**src/rtl/olive_servo_ctrl.sv**
```systemverilog
// Eight-channel servo pulse scheduler with Avalon-MM register file.
// Pending settings are committed atomically at the next frame boundary.
module olive_servo_ctrl #(
    parameter int unsigned PRESCALE   = 100,
    parameter int unsigned DEF_PERIOD = 20000,
    parameter int unsigned DEF_WIDTH  = 1500
) (
    input  logic        clk,
    input  logic        reset_n,
    input  logic [3:0]  avs_address,
    input  logic        avs_write,
    input  logic [31:0] avs_writedata,
    input  logic        avs_read,
    output logic [31:0] avs_readdata,
    output logic        ins_irq,
    output logic [7:0]  servo_pwm
);

    localparam logic [15:0] PRE_LAST = 16'(PRESCALE - 1);
    localparam logic [15:0] DEF_P    = 16'(DEF_PERIOD);
    localparam logic [15:0] DEF_W    = 16'(DEF_WIDTH);

    logic [15:0] pre_cnt_q, pre_cnt_d;
    logic [15:0] frame_cnt_q, frame_cnt_d;
    logic [15:0] pend_width_q [8];
    logic [15:0] pend_width_d [8];
    logic [15:0] act_width_q [8];
    logic [15:0] act_width_d [8];
    logic [15:0] pend_period_q, pend_period_d;
    logic [15:0] act_period_q, act_period_d;
    logic [7:0]  pend_en_q, pend_en_d;
    logic [7:0]  act_en_q, act_en_d;
    logic        commit_pend_q, commit_pend_d;
    logic        irq_en_q, irq_en_d;
    logic        frame_flag_q, frame_flag_d;
    logic [7:0]  pwm_q, pwm_d;
    logic [31:0] rdata_q, rdata_d;

    logic tick, frame_last, boundary;
    logic unused_wdata;

    assign unused_wdata = ^{avs_writedata[31:17], avs_writedata[15:9]};

    always_comb begin
        pre_cnt_d     = pre_cnt_q;
        frame_cnt_d   = frame_cnt_q;
        pend_width_d  = pend_width_q;
        act_width_d   = act_width_q;
        pend_period_d = pend_period_q;
        act_period_d  = act_period_q;
        pend_en_d     = pend_en_q;
        act_en_d      = act_en_q;
        commit_pend_d = commit_pend_q;
        irq_en_d      = irq_en_q;
        frame_flag_d  = frame_flag_q;
        pwm_d         = '0;
        rdata_d       = '0;

        tick        = (pre_cnt_q == PRE_LAST);
        frame_last  = (frame_cnt_q == act_period_q - 16'd1);
        boundary    = tick && frame_last;
        pre_cnt_d   = tick ? 16'd0 : pre_cnt_q + 16'd1;
        if (tick) begin
            frame_cnt_d = frame_last ? 16'd0 : frame_cnt_q + 16'd1;
        end

        // Copy uses the registered pending values, so same-cycle writes land next time.
        if (boundary && commit_pend_q) begin
            act_width_d   = pend_width_q;
            act_period_d  = (pend_period_q < 16'd2) ? 16'd2 : pend_period_q;
            act_en_d      = pend_en_q;
            commit_pend_d = 1'b0;
        end

        if (avs_write) begin
            case (avs_address)
                4'h0, 4'h1, 4'h2, 4'h3, 4'h4, 4'h5, 4'h6, 4'h7:
                    pend_width_d[avs_address[2:0]] = avs_writedata[15:0];
                4'h8: pend_period_d = avs_writedata[15:0];
                4'h9: begin
                    pend_en_d = avs_writedata[7:0];
                    irq_en_d  = avs_writedata[16];
                    if (avs_writedata[8]) commit_pend_d = 1'b1;
                end
                4'hA: if (avs_writedata[0]) frame_flag_d = 1'b0;
                default: ;
            endcase
        end
        if (boundary) frame_flag_d = 1'b1;

        for (int n = 0; n < 8; n++) begin
            pwm_d[n] = act_en_d[n] && (frame_cnt_d < act_width_d[n]);
        end

        if (avs_read) begin
            case (avs_address)
                4'h0, 4'h1, 4'h2, 4'h3, 4'h4, 4'h5, 4'h6, 4'h7:
                    rdata_d = {16'd0, pend_width_q[avs_address[2:0]]};
                4'h8: rdata_d = {16'd0, pend_period_q};
                4'h9: rdata_d = {15'd0, irq_en_q, 7'd0, commit_pend_q, pend_en_q};
                4'hA: rdata_d = {frame_cnt_q, 15'd0, frame_flag_q};
                default: rdata_d = '0;
            endcase
        end
    end

    always_ff @(posedge clk or negedge reset_n) begin
        if (!reset_n) begin
            pre_cnt_q     <= '0;
            frame_cnt_q   <= '0;
            for (int n = 0; n < 8; n++) begin
                pend_width_q[n] <= DEF_W;
                act_width_q[n]  <= DEF_W;
            end
            pend_period_q <= DEF_P;
            act_period_q  <= DEF_P;
            pend_en_q     <= '0;
            act_en_q      <= '0;
            commit_pend_q <= 1'b0;
            irq_en_q      <= 1'b0;
            frame_flag_q  <= 1'b0;
            pwm_q         <= '0;
            rdata_q       <= '0;
        end else begin
            pre_cnt_q     <= pre_cnt_d;
            frame_cnt_q   <= frame_cnt_d;
            pend_width_q  <= pend_width_d;
            act_width_q   <= act_width_d;
            pend_period_q <= pend_period_d;
            act_period_q  <= act_period_d;
            pend_en_q     <= pend_en_d;
            act_en_q      <= act_en_d;
            commit_pend_q <= commit_pend_d;
            irq_en_q      <= irq_en_d;
            frame_flag_q  <= frame_flag_d;
            pwm_q         <= pwm_d;
            rdata_q       <= rdata_d;
        end
    end

    assign avs_readdata = rdata_q;
    assign ins_irq      = frame_flag_q && irq_en_q;
    assign servo_pwm    = pwm_q;

endmodule
```
**config.mk**
```make
export PLATFORM = asap7
export DESIGN_NAME = olive_servo_ctrl
export DESIGN_NICKNAME = d
export VERILOG_FILES = /design/src/rtl/olive_servo_ctrl.sv
export SDC_FILE = /design/constraint.sdc
export NUM_CORES = 1
export LEC_CHECK = 0
export ABC_AREA = 1
export BUFFER_PORTS_ARGS = -buffer_cell BUFx2_ASAP7_75t_R
export CAP_MARGIN = 15
export CORE_UTILIZATION = 47
export CORNER = TC
export DETAILED_ROUTE_END_ITERATION = 8
export GPL_ROUTABILITY_DRIVEN = 0
export PLACE_DENSITY = 0.67
export SYNTH_ARGS = -nofsm -noshare
export SYNTH_HDL_FRONTEND = slang
export SYNTH_SLANG_ARGS = --single-unit
```
**constraint.sdc**
```tcl
# times in ps, capacitances in fF
create_clock -name clk -period 480 [get_ports clk]
set_clock_uncertainty 5 [all_clocks]
set_input_delay 96 -clock clk [delete_from_list [all_inputs] [get_ports clk]]
set_output_delay 96 -clock clk [all_outputs]
set_load 2 [all_outputs]
```
==> results.txt <==
The M2 wire length was 3.361 mm. The count of nets left with antenna violations once routing finished came out at 0. The area share of the largest cell type after synthesis was 0.3756. The number of max-slew violations in the final report was 0.

The tools report the diode insertion count for antenna repair as 0. Number of input and output port buffers inserted: 65. The logs give 0.358 for the power share of the clock group and 931.8 sq um for the overall die area.

The total track usage is 0.1262. The placeable core region came out at 806.8 sq um. Share of the clock period used by the worst path: 1.131. Before antenna repair, the detailed router went through 6 iterations. The final layout contains routed wiring with a total length of 9.929 mm.

Beginning of the worst register-to-register path: act_period_q[1]. Number of distinct standard cells referenced by the synthesized netlist: 39. Number of failing setup endpoints in the final timing report: 13. Dividing total power by cell area gives a power density of 4254 nW/um^2. The run gives 0 as the total overflow reported by the global router. By startpoint and endpoint, the worst setup path is classified as reg -> reg. The filler cells instantiated in the layout total 4095.

The worst reg-to-reg path cell count was 19; the synthesized netlist cell count was 2878. The run gives 466.8 sq um as the post-route standard cell area excluding fillers. The maximum buffer depth of the clock tree is 3, and the first-pass GRT wire length is 14.85 mm.

The critical-path maximum fanout came out at 8. The data arrival time at the worst-slack endpoint was 611 ps. The logs give 1 for the count of synthesis-stage warnings from yosys and 1.240 mm for the M4 wirelength from detailed routing. After routing, the total negative slack on setup checks comes to -482.3 ps. STA classifies the critical path endpoint as a flip-flop. For this design the top-level I/O count stands at 81.

The clock latency on the worst-skew pair was 100 ps. The run gives -62.96 ps as the worst path setup slack after routing. The analysis attributes to net switching a power of 0.7276 mW. The remaining max-slew budget at the tightest pin was 0.3174; the total CTS buffers was 23.

The most frequently used flop master after synthesis was DFFASRHQNx1_ASAP7_75t_R. The effective utilization at floorplan is 0.4741. The detailed router placed 29250 vias in this run. The tree is rooted in a BUFx8_ASAP7_75t_R. For this design the static power due to leakage is 454.6 nW. Via count of the first global-routing pass: 26380. The critical path ends at servo_pwm[3].

The floorplan has 105 rows. The routed design uses 5.149 mm of M3 wire. OpenSTA, run right after detailed placement, puts the worst setup slack at -70.87 ps. The design draws 1.986 mW. The synthesized design spends more area on one cell type than any other, namely DFFASRHQNx1_ASAP7_75t_R.

The clock-pin transition on the worst setup and hold timing paths is 18 ps, and the logic gate share of total power is 0.196. Using the TritonRoute via totals, the vias-per-cell ratio works out to 7.288. The number of endpoints with negative hold slack in the final report is 0.

Worst IR drop on VDD: 0.003992 V. The checks that failed: setup timing. For the summed instance area of the synthesized netlist, the log shows 382.5 sq um. The routed length per instance works out to 2.474 um.

The logs give 1 for the maximum level of the CTS H-tree and 379 for the clock sink count. For the final cell utilization of the core, the log shows 0.5786. At the worst endpoint, the required time is 548 ps. At the end of the flow, the number of nets in the layout was 3775. Entering global routing, the biggest net connects 64 pins. The slew at the pin closest to its max-slew limit came out at 218.4 ps. The commonest cells after synthesis are NOR2x1_ASAP7_75t_R (419), DFFASRHQNx1_ASAP7_75t_R (379), AO21x1_ASAP7_75t_R (369). The tools report the max-cap violation count as 0.

The path class of the lowest-slack min-delay path is in -> async. For this run, the top clock speed supported by timing is 1842 MHz. For the post-placement cell area, the log shows 447.9 sq um. The tools report the worst setup path startpoint as act_period_q[1]. The portion of total power attributed to sequential cells was 0.445; the growth of design area from synthesis to finish was 22.05%. TritonCTS built the clock tree. After layout, the minimum clock period comes to 543.0 ps. The run finished, with violations left.

The die is 30.53 um wide. In the post-synthesis netlist, the cell with the most instances is NOR2x1_ASAP7_75t_R. The run gives 0.3756 as the sequential cell area fraction in the yosys report. In this run the critical register-to-register path is captured at servo_pwm[3]. The post-synthesis sequential element count came out at 379.

The tools report the kind of launch point of the worst setup path as a flip-flop. For this run, design rule violations remaining after detail routing come to 0. Detailed placement finished with a half-perimeter wire length of 7.487 mm.

The setup slack on the worst flop-to-flop path is -63 ps. The internal power contribution is 1.258 mW. A synthesized cell averages 0.1329 sq um. Setup repair after global routing could not meet its margin everywhere.

The die boundary height was 30.53 um; the fraction of final layout cells with drive strength greater than 1 was 0.2655. The switching share of total power works out to 0.3664. Yosys attributes the largest share of cell area to DFFASRHQNx1_ASAP7_75t_R (38%), NOR2x1_ASAP7_75t_R (9.6%), AO21x1_ASAP7_75t_R (8.4%), AOI21x1_ASAP7_75t_R (7.2%), NAND2x1_ASAP7_75t_R (7.0%). The share of synthesized registers carrying an async set or reset was 1.000; the iteration-0 DRC count of the detailed router was 549.
[kinds of logic after synthesis]
kind of cell | share of synthesized area
other | 0.0001144
buffers and inverters | 0.07205
AOI/OAI and AO/OA | 0.2294
and+or+nand+nor | 0.2855
DFF | 0.3756
xor gates and xnor gates | 0.03732
[routing by layer]
layer | vias to the layer above | share of wire | track usage
M3 | 1914 | 0.52 | 0.2735
M6 | 2 | 0.00060 | 0.00006692
M7 | - | 0.00060 | 0.0006570
M4 | 144 | 0.12 | 0.02797
M1 | 10670 | - | -
M2 | 16520 | 0.34 | 0.2944
M5 | 10 | 0.017 | 0.01541
[power groups by stage]
stage	Sequential [mW]	Combinational, mW	Clock, mW
after global routing	0.889	0.407	0.741
after floorplan	0.876	0.314	0
after global placement	0.895	0.373	0
after detailed placement	0.897	0.378	0
after CTS	0.883	0.382	0.713
final	0.884	0.390	0.712
[stage by stage]
step,cells,hold WS (ps)
final,4014,13.41
after global routing,4014,10.64
after CTS,4001,13.00
after detailed placement,3933,52.29
after global placement,3933,51.86
after floorplan,3256,46.01
[worst max-delay path, stage by stage (launching register included)]
cell,delay [ps]
DFFASRHQNx1_ASAP7_75t_R,70
NAND2x2_ASAP7_75t_R,28
NOR2x2_ASAP7_75t_R,29
AND2x4_ASAP7_75t_R,30
NAND2x2_ASAP7_75t_R,17
BUFx6f_ASAP7_75t_R,22
NAND3x1_ASAP7_75t_R,11
NAND2x1_ASAP7_75t_R,18
NOR2x1_ASAP7_75t_R,24
NAND3x2_ASAP7_75t_R,29
NOR2x2_ASAP7_75t_R,37
BUFx12f_ASAP7_75t_R,34
BUFx4f_ASAP7_75t_R,28
NAND3x2_ASAP7_75t_R,16
AOI21x1_ASAP7_75t_R,18
NOR2x1_ASAP7_75t_R,14
NOR2x1_ASAP7_75t_R,20
AOI21x1_ASAP7_75t_R,19
OAI21x1_ASAP7_75t_R,18
AOI21x1_ASAP7_75t_R,15
[cell type report]
type / count / area [sq um] / area share
inverter: 293 / 13.19 / 0.02827
tap: 263 / 7.669 / 0.01643
multi-input combinational: 2034 / 214.9 / 0.4604
clock inverter: 15 / 1.691 / 0.003623
tie: 379 / 16.58 / 0.03551
timing repair buffer: 625 / 61.66 / 0.1321
clock buffer: 26 / 7.421 / 0.01590
sequential: 379 / 143.7 / 0.3078
[worst min path at each step]
stage | start | endpoint | slack (ps) | cells past startpoint
after CTS | reset_n | pre_cnt_q[9] | 13 | 2
final | reset_n | pre_cnt_q[8] | 13 | 2
after floorplan | pre_cnt_q[0] | pre_cnt_q[0] | 46 | 0
after detailed placement | act_width_q[16] | act_width_q[16] | 52 | 1
after global placement | act_width_q[16] | act_width_q[16] | 52 | 1
after global routing | reset_n | pre_cnt_q[8] | 11 | 2
[layout by cell type (no fill, tap or decap), types with 11 or more instances in the layout]
master / netlist / final
NAND3x1_ASAP7_75t_R: 95 / 83
INVx2_ASAP7_75t_R: 9 / 11
INVx1_ASAP7_75t_R: 281 / 275
NOR3x1_ASAP7_75t_R: 29 / 28
BUFx12f_ASAP7_75t_R: 5 / 14
NAND2x1_ASAP7_75t_R: 306 / 285
NAND3x2_ASAP7_75t_R: 1 / 13
OA21x2_ASAP7_75t_R: 57 / 57
TIEHIx1_ASAP7_75t_R: 1 / 379
OAI21x1_ASAP7_75t_R: 165 / 165
AND3x1_ASAP7_75t_R: 114 / 114
NOR2x2_ASAP7_75t_R: 28 / 40
DFFASRHQNx1_ASAP7_75t_R: 379 / 379
NOR2x1_ASAP7_75t_R: 419 / 407
AO21x1_ASAP7_75t_R: 369 / 362
BUFx3_ASAP7_75t_R: 23 / 449
AND2x2_ASAP7_75t_R: 48 / 48
AOI21x1_ASAP7_75t_R: 235 / 235
BUFx2_ASAP7_75t_R: 131 / 67
BUFx6f_ASAP7_75t_R: 9 / 82
BUFx16f_ASAP7_75t_R: 0 / 20
NAND2x2_ASAP7_75t_R: 31 / 52
INVx3_ASAP7_75t_R: 3 / 13
XOR2x2_ASAP7_75t_R: 81 / 81
[what timing repair did]
action	CTS	global route
setup buffers	25	11
endpoints found under the setup margin	29	71
pin swaps	44	43
endpoints found under the hold margin	10	0
hold buffers	1	0
gates cloned	2	4
resized for setup	53	49
[registers in the layout (all words and copies together), names as in the netlist]
| signal | flops |
|---|---|
| pre_cnt_q | 16 |
| avs_readdata | 32 |
| act_en_q | 8 |
| pend_period_q | 16 |
| irq_en_q | 1 |
| frame_flag_q | 1 |
| act_period_q | 16 |
| frame_cnt_q | 16 |
| act_width_q | 128 |
| servo_pwm | 8 |
| pend_width_q | 128 |
| pend_en_q | 8 |
| commit_pend_q | 1 |
No activity file was read; power rests on OpenSTA's default activity.
